[config.mk]
export PLATFORM = ihp-sg13g2
export DESIGN_NAME = i2c_target
export DESIGN_NICKNAME = d
export VERILOG_FILES = /design/src/rtl/i2c_pkg.sv /design/src/rtl/i2c_line_filter.sv /design/src/rtl/i2c_target.sv
export SDC_FILE = /design/constraint.sdc
export NUM_CORES = 1
export LEC_CHECK = 0
export BUFFER_PORTS_ARGS = -buffer_cell sg13g2_buf_2
export CAP_MARGIN = 40
export CORE_ASPECT_RATIO = 1.75
export CORE_UTILIZATION = 52
export CTS_CLUSTER_SIZE = 6
export DETAILED_ROUTE_END_ITERATION = 8
export PLACE_DENSITY = 0.84
export SLEW_MARGIN = 30
export SYNTH_ARGS = -nofsm -noshare
export SYNTH_HDL_FRONTEND = slang
export SYNTH_SLANG_ARGS = --single-unit
[constraint.sdc]
create_clock -name clk -period 1.1 [get_ports clk]
set_clock_uncertainty 0.05 [all_clocks]
set_input_delay 0.055 -clock clk [delete_from_list [all_inputs] [get_ports clk]]
set_output_delay 0.055 -clock clk [all_outputs]
set_load 0.05 [all_outputs]
[src/rtl/i2c_pkg.sv]
// Shared I2C definitions: target state encoding, bus field widths and
// acknowledge levels, used by the target and the master.
package i2c_pkg;

    localparam int I2C_ADDR_W = 7;
    localparam int I2C_DATA_W = 8;

    localparam logic ACK  = 1'b0;
    localparam logic NACK = 1'b1;

    typedef enum logic [2:0] {
        ST_IDLE,
        ST_ADDR,
        ST_ADDR_ACK,
        ST_RX,
        ST_RX_ACK,
        ST_TX,
        ST_TX_ACK,
        ST_IGNORE
    } target_state_e;

endpackage

[src/rtl/i2c_line_filter.sv]
// One bus line: 2-flop synchronizer followed by a glitch filter that only
// changes its output after FILTER_LEN consecutive samples of the new level.
module i2c_line_filter #(
    parameter int FILTER_LEN = 3
) (
    input  logic clk,
    input  logic rst,
    input  logic raw_in,
    output logic filt_out
);

    localparam int CW = $clog2(FILTER_LEN + 1);

    logic [1:0]    sync_q;
    logic [1:0]    sync_d;
    logic          filt_q;
    logic          filt_d;
    logic [CW-1:0] cnt_q;
    logic [CW-1:0] cnt_d;

    // The counter restarts whenever the synchronized level agrees with the
    // filtered one, so any shorter excursion is simply forgotten.
    always_comb begin
        sync_d = {sync_q[0], raw_in};
        filt_d = filt_q;
        cnt_d  = '0;
        if (sync_q[1] != filt_q) begin
            if (cnt_q == CW'(FILTER_LEN - 1)) begin
                filt_d = sync_q[1];
            end else begin
                cnt_d = cnt_q + 1'b1;
            end
        end
    end

    always_ff @(posedge clk) begin
        if (rst) begin
            sync_q <= 2'b11;
            filt_q <= 1'b1;
            cnt_q  <= '0;
        end else begin
            sync_q <= sync_d;
            filt_q <= filt_d;
            cnt_q  <= cnt_d;
        end
    end

    assign filt_out = filt_q;

endmodule

[src/rtl/i2c_target.sv]
// I2C target endpoint: filters SCL/SDA, detects START/STOP, matches a 7-bit
// address and exchanges bytes with a simple byte-wide local interface.
import i2c_pkg::*;

module i2c_target #(
    parameter int FILTER_LEN = 3
) (
    input  logic                  clk,
    input  logic                  rst,
    input  logic [I2C_ADDR_W-1:0] own_addr,
    input  logic                  scl_in,
    input  logic                  sda_in,
    output logic                  sda_oe,
    output logic                  busy,
    output logic                  addr_match,
    output logic                  rw,
    output logic [I2C_DATA_W-1:0] rx_data,
    output logic                  rx_valid,
    input  logic [I2C_DATA_W-1:0] tx_data,
    output logic                  tx_req,
    output logic                  stop_det
);

    logic scl_f;
    logic sda_f;

    i2c_line_filter #(.FILTER_LEN(FILTER_LEN)) u_scl_filter (
        .clk      (clk),
        .rst      (rst),
        .raw_in   (scl_in),
        .filt_out (scl_f)
    );

    i2c_line_filter #(.FILTER_LEN(FILTER_LEN)) u_sda_filter (
        .clk      (clk),
        .rst      (rst),
        .raw_in   (sda_in),
        .filt_out (sda_f)
    );

    target_state_e         state_q, state_d;
    logic [2:0]            bit_cnt_q, bit_cnt_d;
    logic [I2C_DATA_W-1:0] shift_q, shift_d;
    logic [I2C_DATA_W-1:0] rx_data_q, rx_data_d;
    logic                  scl_prev_q, scl_prev_d;
    logic                  sda_prev_q, sda_prev_d;
    logic                  sda_oe_q, sda_oe_d;
    logic                  busy_q, busy_d;
    logic                  rw_q, rw_d;
    logic                  ack_phase_q, ack_phase_d;
    logic                  addr_match_q, addr_match_d;
    logic                  rx_valid_q, rx_valid_d;
    logic                  stop_det_q, stop_det_d;
    logic                  tx_load;
    logic [I2C_DATA_W-1:0] rx_byte;

    logic scl_rise, scl_fall, start_ev, stop_ev;

    assign scl_rise = scl_f & ~scl_prev_q;
    assign scl_fall = ~scl_f & scl_prev_q;
    assign start_ev = scl_f & scl_prev_q & sda_prev_q & ~sda_f;
    assign stop_ev  = scl_f & scl_prev_q & ~sda_prev_q & sda_f;

    // ack_phase marks that the first half of a two-fall acknowledge window
    // has passed (ADDR_ACK/RX_ACK) or that the master ACKed a read (TX_ACK).
    always_comb begin
        state_d      = state_q;
        bit_cnt_d    = bit_cnt_q;
        shift_d      = shift_q;
        rx_data_d    = rx_data_q;
        scl_prev_d   = scl_f;
        sda_prev_d   = sda_f;
        sda_oe_d     = sda_oe_q;
        busy_d       = busy_q;
        rw_d         = rw_q;
        ack_phase_d  = ack_phase_q;
        addr_match_d = 1'b0;
        rx_valid_d   = 1'b0;
        stop_det_d   = 1'b0;
        tx_load      = 1'b0;
        rx_byte      = {shift_q[I2C_DATA_W-2:0], sda_f};

        if (start_ev) begin
            state_d   = ST_ADDR;
            bit_cnt_d = '0;
            sda_oe_d  = 1'b0;
            busy_d    = 1'b1;
        end else if (stop_ev) begin
            state_d    = ST_IDLE;
            sda_oe_d   = 1'b0;
            busy_d     = 1'b0;
            stop_det_d = busy_q;
        end else begin
            case (state_q)
                ST_ADDR: begin
                    if (scl_rise) begin
                        shift_d   = rx_byte;
                        bit_cnt_d = bit_cnt_q + 3'd1;
                        if (bit_cnt_q == 3'd7) begin
                            if (rx_byte[7:1] == own_addr && own_addr != '0) begin
                                addr_match_d = 1'b1;
                                rw_d         = rx_byte[0];
                                ack_phase_d  = 1'b0;
                                state_d      = ST_ADDR_ACK;
                            end else begin
                                busy_d  = 1'b0;
                                state_d = ST_IGNORE;
                            end
                        end
                    end
                end
                ST_ADDR_ACK: begin
                    if (scl_fall) begin
                        if (!ack_phase_q) begin
                            sda_oe_d    = 1'b1;
                            ack_phase_d = 1'b1;
                        end else if (!rw_q) begin
                            sda_oe_d  = 1'b0;
                            bit_cnt_d = '0;
                            state_d   = ST_RX;
                        end else begin
                            tx_load   = 1'b1;
                            shift_d   = tx_data;
                            sda_oe_d  = ~tx_data[7];
                            bit_cnt_d = '0;
                            state_d   = ST_TX;
                        end
                    end
                end
                ST_RX: begin
                    if (scl_rise) begin
                        shift_d   = rx_byte;
                        bit_cnt_d = bit_cnt_q + 3'd1;
                        if (bit_cnt_q == 3'd7) begin
                            rx_data_d   = rx_byte;
                            rx_valid_d  = 1'b1;
                            ack_phase_d = 1'b0;
                            state_d     = ST_RX_ACK;
                        end
                    end
                end
                ST_RX_ACK: begin
                    if (scl_fall) begin
                        if (!ack_phase_q) begin
                            sda_oe_d    = 1'b1;
                            ack_phase_d = 1'b1;
                        end else begin
                            sda_oe_d  = 1'b0;
                            bit_cnt_d = '0;
                            state_d   = ST_RX;
                        end
                    end
                end
                // Bit 7 went out on entry; each fall here ends one bit time.
                ST_TX: begin
                    if (scl_fall) begin
                        if (bit_cnt_q == 3'd7) begin
                            sda_oe_d    = 1'b0;
                            ack_phase_d = 1'b0;
                            state_d     = ST_TX_ACK;
                        end else begin
                            shift_d   = {shift_q[I2C_DATA_W-2:0], 1'b0};
                            sda_oe_d  = ~shift_q[I2C_DATA_W-2];
                            bit_cnt_d = bit_cnt_q + 3'd1;
                        end
                    end
                end
                ST_TX_ACK: begin
                    if (scl_rise && !ack_phase_q) begin
                        if (sda_f == ACK) begin
                            ack_phase_d = 1'b1;
                        end else begin
                            state_d = ST_IGNORE;
                        end
                    end else if (scl_fall && ack_phase_q) begin
                        tx_load   = 1'b1;
                        shift_d   = tx_data;
                        sda_oe_d  = ~tx_data[7];
                        bit_cnt_d = '0;
                        state_d   = ST_TX;
                    end
                end
                default: begin
                end
            endcase
        end
    end

    always_ff @(posedge clk) begin
        if (rst) begin
            state_q      <= ST_IDLE;
            bit_cnt_q    <= '0;
            shift_q      <= '0;
            rx_data_q    <= '0;
            scl_prev_q   <= 1'b1;
            sda_prev_q   <= 1'b1;
            sda_oe_q     <= 1'b0;
            busy_q       <= 1'b0;
            rw_q         <= 1'b0;
            ack_phase_q  <= 1'b0;
            addr_match_q <= 1'b0;
            rx_valid_q   <= 1'b0;
            stop_det_q   <= 1'b0;
        end else begin
            state_q      <= state_d;
            bit_cnt_q    <= bit_cnt_d;
            shift_q      <= shift_d;
            rx_data_q    <= rx_data_d;
            scl_prev_q   <= scl_prev_d;
            sda_prev_q   <= sda_prev_d;
            sda_oe_q     <= sda_oe_d;
            busy_q       <= busy_d;
            rw_q         <= rw_d;
            ack_phase_q  <= ack_phase_d;
            addr_match_q <= addr_match_d;
            rx_valid_q   <= rx_valid_d;
            stop_det_q   <= stop_det_d;
        end
    end

    // tx_req has to coincide with the capture of tx_data, so it is decoded
    // directly rather than registered.
    assign tx_req     = tx_load & ~rst;
    assign sda_oe     = sda_oe_q;
    assign busy       = busy_q;
    assign addr_match = addr_match_q;
    assign rw         = rw_q;
    assign rx_data    = rx_data_q;
    assign rx_valid   = rx_valid_q;
    assign stop_det   = stop_det_q;

endmodule

==> reports/qor.csv, run 1 <==
metric,value,unit
status,"complete, but fails checks",
failing checks,negative setup slack,
Overflow after GRT,0,
"Req. time, crit path",1.16,ns
Metal3 routed WL,3.33,mm
Hold/Removal Path Class,in -> reg,
synthesized cell area,0.00423,sq mm
Worst Path Arrival,1.34,ns
CTS Root Cell,buf_4,
ANT cells,0,
Total GRT Usage,9.09,%
critical path launch point type,flop,
Final min period,1.28,ns
DRC,0,
CP endpoint kind,flop,
yosys warns,1,
WL Metal4,1.27,mm
routed vias/inst,5.85,
mux share of post-synthesis cell area,1.33,%
Reg2Reg Capture Point,state_q[0]$_SDFFE_PP0P_,
R2R cell count,6,
complex-gate fraction of the synthesized area,13.9,%
slack of the critical path,-0.183,ns
fin crit share,117,%
Clock H-tree levels,3,
final hold violations,0,
FP Rows,31,
worst-path fanout max,6,
core box area,0.00793,sq mm
drt first pass iters,4,
"FF+latch count, synth",40,
largest family of logic cells by synthesized area,simple AND/OR/NAND/NOR gates,
largest net degree at the start of global routing,9,
Worst Hold Depth,3,
max-slew violations,0,
initial antenna violation count,0,
PD cells,447,mW/mm^2
syn avg cell area,15.7,sq um
Num CTS Buffers,9,
Synth Instances,270,
xor/xnor share of the synthesized area,3.44,%
leak pwr,152,nW
r2r startpoint,u_scl_filter.filt_out$_SDFFE_PP1P_,
clock tree from TritonCTS,done,
RSZ-0062 raised after global routing,yes,
Max-Cap Viols,0,
slew margin rel.,89.6,%
global-route wire length before repair,15.7,mm
Nets,475,
# Taps,0,
maximum vdd ir drop,4520,uV
post-synthesis simple-gate area fraction,28.6,%
total design power,2.75,mW
post-placement cell area,0.00533,sq mm
Final HPWL DP,7.42,mm
fin area,0.00616,sq mm
WL Metal2,5.96,mm
via count,2696,
final wirelength,10.6,mm
Clock Tree Buf Depth,2,
drt wl/cell,22.9,um
Placer Congestion,0.458,
Main synth FF type,dfrbpq_1,
fraction of layout cells with a size suffix above 1,29.1,%
Skew-Pair Late Insertion Delay,0.23,ns
area grow syn2layout,45.7,%
"Setup violations, final",26,
synth unique cells,35,
CP Class,reg -> reg,
vias in the first global route,2483,
I/O Buffers,33,
Die W,103,um
Layout fillers,341,
initial core utilization,53.3,%
Sink Count,40,
FMAX,0.780,GHz
pins over their fanout limit,0,
min-delay src,tx_data[6],
Least-Margin Pin Slew,0.262,ns
I/O pins,34,
die area,0.0159,sq mm
Min-Delay Endpoint,shift_q[6]$_SDFFE_PP0P_,
clock-pin slew on the worst setup and hold paths,0.05,ns
chip height,154,um
DR iter-0 viols,299,
sequential element share of the synthesized area,46.4,%
Antenna Violating Nets Remaining,0,
worst reg2reg setup slack,-0.18,ns
[power breakdown]
part	switching [mW]	internal, mW
registers	0.00273	1.94
logic	0.0537	0.0378
clock network	0.346	0.371
[cells by family after synthesis]
family / Yosys count
buf+inv: 32
compound gates: 56
simple gates: 128
xor+xnor: 10
other cells: 1
mux: 3
flops: 40
[per-layer routing]
| layer | vias to the layer above | track usage [%] | share of wire (%) |
|---|---|---|---|
| Metal2 | 1186 | 27.4 | 56 |
| Metal1 | 1320 | - | - |
| Metal5 | - | 0 | 0 |
| Metal4 | 2 | 1.79 | 12 |
| Metal3 | 188 | 9.88 | 32 |
[synthesized netlist by cell type, types with 7 or more instances]
master    count  area share (%)
nand3b_1      7             2.1
o21ai_1      19             4.1
nor2_1       11             1.9
nor3_1        8             1.7
dfrbpq_1     40              46
nand2_1      27             4.6
a221oi_1     13             4.5
buf_1         8             1.4
nor2b_1      16             3.4
nand3_1      14             3.0
a21oi_1      20             4.3
nor4_1        9             2.3
inv_1        15             1.9
or2_1        10             2.1
xor2_1        7             2.4
[flip-flops by register name, summed over array words and instances (netlist names)]
| signal | cells |
|---|---|
| rx_data | 8 |
| shift_q | 7 |
| bit_cnt_q | 3 |
| state_q | 3 |
| u_scl_filter.cnt_q | 2 |
| u_scl_filter.sync_q | 2 |
| u_sda_filter.cnt_q | 2 |
| u_sda_filter.sync_q | 2 |
| ack_phase_q | 1 |
| addr_match | 1 |
| busy | 1 |
| rw | 1 |
| rx_valid | 1 |
| scl_prev_q | 1 |
| sda_oe | 1 |
| sda_prev_q | 1 |
| stop_det | 1 |
| u_scl_filter.filt_out | 1 |
| u_sda_filter.filt_out | 1 |
[worst max-delay path by stage]
stage,startpoint,endpoint,slack [ns]
floorplan,u_scl_filter.filt_out$_SDFFE_PP1P_,state_q[2]$_SDFFE_PP0P_,-0.04
global placement,state_q[2]$_SDFFE_PP0P_,state_q[2]$_SDFFE_PP0P_,-0.13
detailed placement,u_scl_filter.filt_out$_SDFFE_PP1P_,state_q[2]$_SDFFE_PP0P_,-0.21
CTS,state_q[2]$_SDFFE_PP0P_,bit_cnt_q[2]$_SDFFE_PP0P_,-0.09
global route,state_q[1]$_SDFFE_PP0P_,state_q[2]$_SDFFE_PP0P_,-0.25
finish,u_scl_filter.filt_out$_SDFFE_PP1P_,state_q[0]$_SDFFE_PP0P_,-0.18
[worst max-delay path, stage by stage, from the launching register on]
cell	delay, ns
dfrbpq_2	0.21
nand3b_1	0.16
o21ai_1	0.18
nor2b_2	0.23
buf_1	0.12
a21oi_1	0.10
nor3_2	0.10
[per-stage QoR]
| stage | setup slack (ns) | utilization, % | std cells | TNS [ns] | hold slack, ns |
|---|---|---|---|---|---|
| 3_5_place_dp | -0.212 | 67.2 | 410 | -1.89 | 0.174 |
| 3_3_place_gp | -0.129 | 67.2 | 410 | -1.19 | 0.170 |
| 4_1_cts | -0.0946 | 74.4 | 448 | -0.920 | 0.0134 |
| 6_report | -0.183 | 77.6 | 461 | -2.10 | 0.0193 |
| 2_1_floorplan | -0.0438 | - | 309 | -0.310 | 0.110 |
| 5_1_grt | -0.251 | 77.6 | 461 | -4.02 | 0.00590 |
[layout by cell type (no fill, tap or decap), types with 11 or more instances in the layout]
| cell | synthesis | layout |
|---|---|---|
| a221oi_1 | 13 | 13 |
| dfrbpq_1 | 40 | 32 |
| tiehi | 1 | 40 |
| buf_1 | 8 | 86 |
| o21ai_1 | 19 | 19 |
| buf_2 | 4 | 56 |
| nor2b_1 | 16 | 11 |
| inv_1 | 15 | 15 |
| buf_4 | 2 | 14 |
| nand3_1 | 14 | 14 |
| nand2_1 | 27 | 18 |
[timing repair]
action / CTS / global route
endpoints found under the setup margin: 20 / 28
hold buffers: 3 / 0
setup buffers: 19 / 17
resized for setup: 28 / 41
pin swaps: 20 / 36
endpoints found under the hold margin: 4 / 0
[final cells by class]
| cell class | instances | area, sq um | area share [%] |
|---|---|---|---|
| clock buffers | 16 | 181 | 2.95 |
| inverters | 16 | 88.9 | 1.44 |
| multi-input cells | 197 | 2210 | 35.9 |
| flip-flops and latches | 40 | 1970 | 32.1 |
| tie cells | 40 | 290 | 4.71 |
| repair buffers | 152 | 1420 | 23.0 |
No activity file was read; power rests on OpenSTA's default activity.
==> run 2, diff against run 1 <==
--- a/config.mk
+++ b/config.mk
@@ -5,6 +5,7 @@
 export SDC_FILE = /design/constraint.sdc
 export NUM_CORES = 1
 export LEC_CHECK = 0
+export ABC_AREA = 1
 export BUFFER_PORTS_ARGS = -buffer_cell sg13g2_buf_2
 export CAP_MARGIN = 40
 export CORE_ASPECT_RATIO = 1.75
@@ -12,6 +13,7 @@
 export CTS_CLUSTER_SIZE = 6
 export DETAILED_ROUTE_END_ITERATION = 8
 export PLACE_DENSITY = 0.84
+export SETUP_SLACK_MARGIN = 0.4
 export SLEW_MARGIN = 30
 export SYNTH_ARGS = -nofsm -noshare
 export SYNTH_HDL_FRONTEND = slang
==> run 2 against run 1 <==
Compared with the run above: sequential share of layout area is 0.34 points lower; flip-flop and latch count unchanged; cell count increased by 4.1%; the flow still finishes with violations (negative setup slack); clock power is 2% higher; routed wire length fell by 0.61%; largest power group unchanged; synthesized cell count is 9.6% higher; global-route usage is 0.41 points lower; critical endpoint is now shift_q[3]$_SDFFE_PP0P_; via count shrank 5.2%.
==> reports/qor.csv, run 2 <==
metric,value,unit
status,"complete, but fails checks",
failing checks,negative setup slack,
Worst Hold Depth,3,
total design power,4.30,mW
post-synthesis simple-gate area fraction,30.9,%
ANT cells,0,
fin crit share,116,%
Clock Tree Buf Depth,2,
synth unique cells,29,
Antenna Violating Nets Remaining,0,
Skew-Pair Late Insertion Delay,0.23,ns
Reg2Reg Capture Point,shift_q[3]$_SDFFE_PP0P_,
post-synth top area share,46.6,%
Max-Cap Viols,0,
area of the multi-input gates,0.00215,sq mm
max-slew violations,0,
pins over their fanout limit,0,
most common cell in the netlist,nor2_1,
largest family of logic cells by synthesized area,simple AND/OR/NAND/NOR gates,
vias in the first global route,2325,
die area,0.0159,sq mm
Commonest cells post-synth,"52 x nor2_1, 44 x nand2_1, 40 x dfrbpq_1",
complex-gate fraction of the synthesized area,9.40,%
mux share of post-synthesis cell area,2.16,%
I/O Buffers,33,
core box area,0.00793,sq mm
routed vias/inst,5.33,
CTS Root Cell,buf_4,
CP Class,reg -> reg,
worst-path fanout max,8,
synthesized cell area,0.00421,sq mm
"FF+latch count, synth",40,
initial antenna violation count,0,
PD cells,689,mW/mm^2
Total GRT Usage,8.69,%
yosys warns,1,
Nets,494,
Layout fillers,337,
min-delay src,rst,
Synth area leader,dfrbpq_1,
"Req. time, crit path",1.15,ns
Main synth FF type,dfrbpq_1,
cell mode on critical path,nand2_2,
R2R cell count,11,
Least-Margin Pin Slew,0.234,ns
slowest CP cell,dfrbpq_2,
synth top area cells,"dfrbpq_1 47%, nor2_1 9.0%, nand2_1 7.6%",
placed insts,433,
leak pwr,153,nW
post-layout util,78.7,%
RSZ-0062 raised after global routing,yes,
DRC,0,
Sink Count,40,
post-route non-filler standard cell count,480,
xor/xnor share of the synthesized area,2.41,%
worst reg2reg setup slack,-0.17,ns
chip height,154,um
sequential element share of the synthesized area,46.6,%
WL Metal2,5.84,mm
# Taps,0,
slack of the critical path,-0.174,ns
largest net degree at the start of global routing,9,
crit path cell chain,inv_4 > nand2_2 > nand2_2 > nand3_1 > buf_1 > nor3_2 > nand2_2 > buf_8 > inv_8 > nor2_2 > nor3_2,
initial core utilization,53.1,%
"Setup violations, final",27,
via count,2557,
Die W,103,um
Min-Delay Endpoint,u_sda_filter.filt_out$_SDFFE_PP1P_,
critical path launch point type,flop,
final wirelength,10.5,mm
pre-CTS WS,-0.122,ns
Clock H-tree levels,3,
Synth Instances,296,
CP endpoint kind,flop,
drt wl/cell,21.9,um
Crit. Startpoint,u_scl_filter.filt_out$_SDFFE_PP1P_,
Final HPWL DP,6.98,mm
Overflow after GRT,0,
global-route wire length before repair,14.7,mm
max reg flops,8,
clock tree from TritonCTS,done,
Final min period,1.27,ns
WL Metal4,1.27,mm
drt first pass iters,4,
clock-pin slew on the worst setup and hold paths,0.04,ns
critical path's top delay family,simple AND/OR/NAND/NOR gates,
slew margin rel.,90.7,%
Hold/Removal Path Class,in -> reg,
maximum vdd ir drop,6190,uV
register area,0.00198,sq mm
area grow syn2layout,48.3,%
fraction of layout cells with a size suffix above 1,36.0,%
FMAX,0.785,GHz
FP Rows,31,
crit path buf inv count,4,
"commonest non-fill, non-tap cell in the layout",buf_1,
Metal3 routed WL,3.39,mm
Placer Congestion,0.456,
I/O pins,34,
setup_tns,-3.36,ns
most frequent cells in the layout,"81 x buf_1, 40 x tiehi, 35 x buf_2",
r2r startpoint,u_scl_filter.filt_out$_SDFFE_PP1P_,
DR iter-0 viols,245,
syn avg cell area,14.2,sq um
Num CTS Buffers,9,
Worst Path Arrival,1.32,ns
Crit path largest cell delay,0.22,ns
final hold violations,0,
run 2: layout make-up:
cell class	count	area share, %
Multi-Input combinational cell	207	34.5
Sequential cell	40	31.7
Timing Repair Buffer	134	21.5
Inverter	43	4.77
Tie cell	40	4.65
Clock buffer	16	2.91
run 2: worst max path at each step:
stage | end | slack, ns | depth (start not counted)
final | shift_q[3]$_SDFFE_PP0P_ | -0.17 | 11
after global routing | rx_data[7]$_SDFFE_PP0P_ | -0.24 | 10
after CTS | bit_cnt_q[1]$_SDFFE_PP0P_ | -0.08 | 10
after floorplan | bit_cnt_q[1]$_SDFFE_PP0P_ | -0.007 | 10
after detailed placement | rw$_SDFFE_PP0P_ | -0.12 | 9
after global placement | rw$_SDFFE_PP0P_ | -0.08 | 8
run 2: worst register-to-register path: stages (launching register included):
cell and delay [ns]:
dfrbpq_2 0.22, inv_4 0.04, nand2_2 0.08, nand2_2 0.06, nand3_1 0.16, buf_1 0.12
nor3_2 0.10, nand2_2 0.08, buf_8 0.10, inv_8 0.04, nor2_2 0.03, nor3_2 0.06
run 2: cells by family (layout without fill, tap and decap cells):
logic type	count (synthesis)	count (layout)
xor+xnor	7	7
flops	40	40
compound gates	43	43
simple gates	152	152
buf+inv	48	193
mux	5	5
other cells	1	40
run 2: where the power goes:
group,internal [mW],total (mW),switching (mW)
registers,2.12,2.19,0.0731
clock network,0.372,0.734,0.362
logic,0.579,1.38,0.796
total,3.07,4.30,1.23
run 2: what timing repair did:
action / CTS / global route
hold buffers: 3 / 0
hold endpoints to repair: 4 / 0
setup buffers: 14 / 14
endpoints found under the setup margin: 34 / 44
pin swaps: 26 / 20
gates resized for setup: 68 / 43
run 2: routing by layer:
| layer | vias up | global-route usage [%] | share of wire [%] |
|---|---|---|---|
| Metal3 | 150 | 9.65 | 32 |
| Metal5 | - | 0 | 0 |
| Metal1 | 1297 | - | - |
| Metal2 | 1110 | 25.7 | 56 |
| Metal4 | 0 | 1.91 | 12 |
run 2: per-stage QoR:
step | hold WS (ns) | cell area [sq um]
after floorplan | 0.102 | 4520
after global placement | 0.164 | 5290
after detailed placement | 0.169 | 5290
after CTS | 0.0214 | 5900
after global routing | 0.0269 | 6240
final | 0.0255 | 6240
==> run 3, diff against run 2 <==
--- a/config.mk
+++ b/config.mk
@@ -8,8 +8,10 @@
 export ABC_AREA = 1
 export BUFFER_PORTS_ARGS = -buffer_cell sg13g2_buf_2
 export CAP_MARGIN = 40
+export CELL_PAD_IN_SITES_DETAIL_PLACEMENT = 0
+export CELL_PAD_IN_SITES_GLOBAL_PLACEMENT = 2
 export CORE_ASPECT_RATIO = 1.75
-export CORE_UTILIZATION = 52
+export CORE_UTILIZATION = 33
 export CTS_CLUSTER_SIZE = 6
 export DETAILED_ROUTE_END_ITERATION = 8
 export PLACE_DENSITY = 0.84
==> run 3 against run 2 <==
Compared with the run above: count of clock-buffer cells in the layout unchanged; routed wire length decreased by 8.4%; critical path type unchanged; fmax up 6.1%; clock power rose by 47%; largest cell class unchanged; critical path depth unchanged; sequential share of layout area up 0.16 points; the flow still finishes with violations (negative setup slack); flip-flop and latch count unchanged; via count down 8.1%.
==> reports/qor.csv, run 3 (synthesized netlist as in run 2, its figures left out) <==
metric,value,unit
status,"complete, but fails checks",
failing checks,negative setup slack,
core box area,0.0125,sq mm
CTS Root Cell,buf_8,
Min-Delay Endpoint,u_scl_filter.filt_out$_SDFFE_PP1P_,
Antenna Violating Nets Remaining,0,
min-delay src,rst,
die area,0.0222,sq mm
R2R cell count,11,
Max-Cap Viols,0,
I/O pins,34,
initial antenna violation count,0,
Overflow after GRT,0,
Final HPWL DP,7.47,mm
I/O Buffers,33,
RSZ-0062 raised after global routing,yes,
Min Hold Slack,0.0759,ns
Hold/Removal Path Class,in -> reg,
"commonest non-fill, non-tap cell in the layout",buf_1,
Die W,120,um
Worst Path Arrival,1.20,ns
Clock H-tree levels,3,
worst reg2reg setup slack,-0.10,ns
Num CTS Buffers,9,
drt first pass iters,4,
CP Class,reg -> reg,
routed vias/inst,4.89,
placed insts,439,
leak pwr,419,nW
Placer Congestion,0.460,
Skew-Pair Late Insertion Delay,0.17,ns
FP Rows,39,
fin area,0.00622,sq mm
max-slew violations,0,
pre-CTS WS,-0.121,ns
fin crit share,109,%
area grow syn2layout,47.7,%
ANT cells,0,
final hold violations,0,
pins over their fanout limit,0,
global-route wire length before repair,14.8,mm
post-route non-filler standard cell count,480,
"Req. time, crit path",1.10,ns
fraction of layout cells with a size suffix above 1,35.6,%
slack of the critical path,-0.101,ns
setup_tns,-1.28,ns
Sink Count,40,
CP endpoint kind,flop,
DR iter-0 viols,180,
r2r startpoint,u_scl_filter.filt_out$_SDFFE_PP1P_,
"Setup violations, final",17,
Reg2Reg Capture Point,bit_cnt_q[2]$_SDFFE_PP0P_,
Clock Tree Buf Depth,2,
slew margin rel.,89.9,%
maximum vdd ir drop,9020,uV
via count,2349,
Nets,494,
largest net degree at the start of global routing,9,
Least-Margin Pin Slew,0.252,ns
final wirelength,9.62,mm
clock-pin slew on the worst setup and hold paths,0.03,ns
worst-path fanout max,6,
DRC,0,
initial core utilization,33.6,%
Final min period,1.20,ns
clock tree from TritonCTS,done,
Total GRT Usage,6.23,%
post-layout util,49.6,%
max reg flops,8,
most frequent cells in the layout,"80 x buf_1, 48 x buf_2, 40 x tiehi",
post-placement cell area,0.00536,sq mm
critical path launch point type,flop,
# Taps,0,
PD cells,740,mW/mm^2
chip height,184,um
Worst Hold Depth,3,
FMAX,0.833,GHz
total design power,4.60,mW
vias in the first global route,2318,
drt wl/cell,20.0,um
[run 3: changes by cell type in the layout (fill, tap and decap cells not counted), sizes merged]
cell         before  now
buf             147  148
dlygate4sd3       3    2
[run 3: power by group]
| part | total [mW] | internal [mW] | switching [mW] |
|---|---|---|---|
| sequential | 2.21 | 2.13 | 0.0777 |
| clock | 1.08 | 0.672 | 0.411 |
| combinational | 1.31 | 0.561 | 0.748 |
| total | 4.60 | 3.36 | 1.24 |
[run 3: final cells by class]
type | instances | area (sq um)
Clock buffer | 16 | 263
Fill cell | 819 | 6310
Inverter | 43 | 303
Multi-Input combinational cell | 207 | 2140
Sequential cell | 40 | 1980
Tie cell | 40 | 290
Timing Repair Buffer | 134 | 1240
[run 3: worst max-delay path, stage by stage, from the launching register on]
cell and delay [ns]:
dfrbpq_2 0.21, inv_4 0.03, nand2_2 0.08, nand2_2 0.06, nand3_1 0.10, buf_2 0.11, nor2_2 0.06, nand3b_1 0.10
buf_4 0.11, nor2_2 0.06, nor2_2 0.04, nor2_2 0.05
[run 3: what timing repair did]
item                                    4_1_cts  5_1_grt
pin swaps                                    13       30
gates resized for setup                      44       49
endpoints found under the hold margin         2        0
endpoints found under the setup margin       33       34
setup buffers                                 7       16
hold buffers                                  2        0
[run 3: how the worst max path moves through the flow]
stage	start	endpoint	slack, ns	cells past startpoint
floorplan	state_q[1]$_SDFFE_PP0P_	bit_cnt_q[1]$_SDFFE_PP0P_	-0.007	10
global placement	u_scl_filter.filt_out$_SDFFE_PP1P_	bit_cnt_q[1]$_SDFFE_PP0P_	-0.11	9
detailed placement	u_scl_filter.filt_out$_SDFFE_PP1P_	bit_cnt_q[2]$_SDFFE_PP0P_	-0.12	9
CTS	state_q[1]$_SDFFE_PP0P_	state_q[2]$_SDFFE_PP0P_	-0.09	11
global route	u_scl_filter.filt_out$_SDFFE_PP1P_	bit_cnt_q[2]$_SDFFE_PP0P_	-0.18	11
finish	u_scl_filter.filt_out$_SDFFE_PP1P_	bit_cnt_q[2]$_SDFFE_PP0P_	-0.10	11
[run 3: routing by layer]
metal   routed length, um  vias to the layer above  part of all wire (%)  GRT usage, %
Metal1                  -                     1302                     -             -
Metal2               6230                     1005                    65          18.3
Metal3               3200                       42                    33          7.75
Metal4                196                        0                   2.0             0
Metal5                  0                        -                     0             0
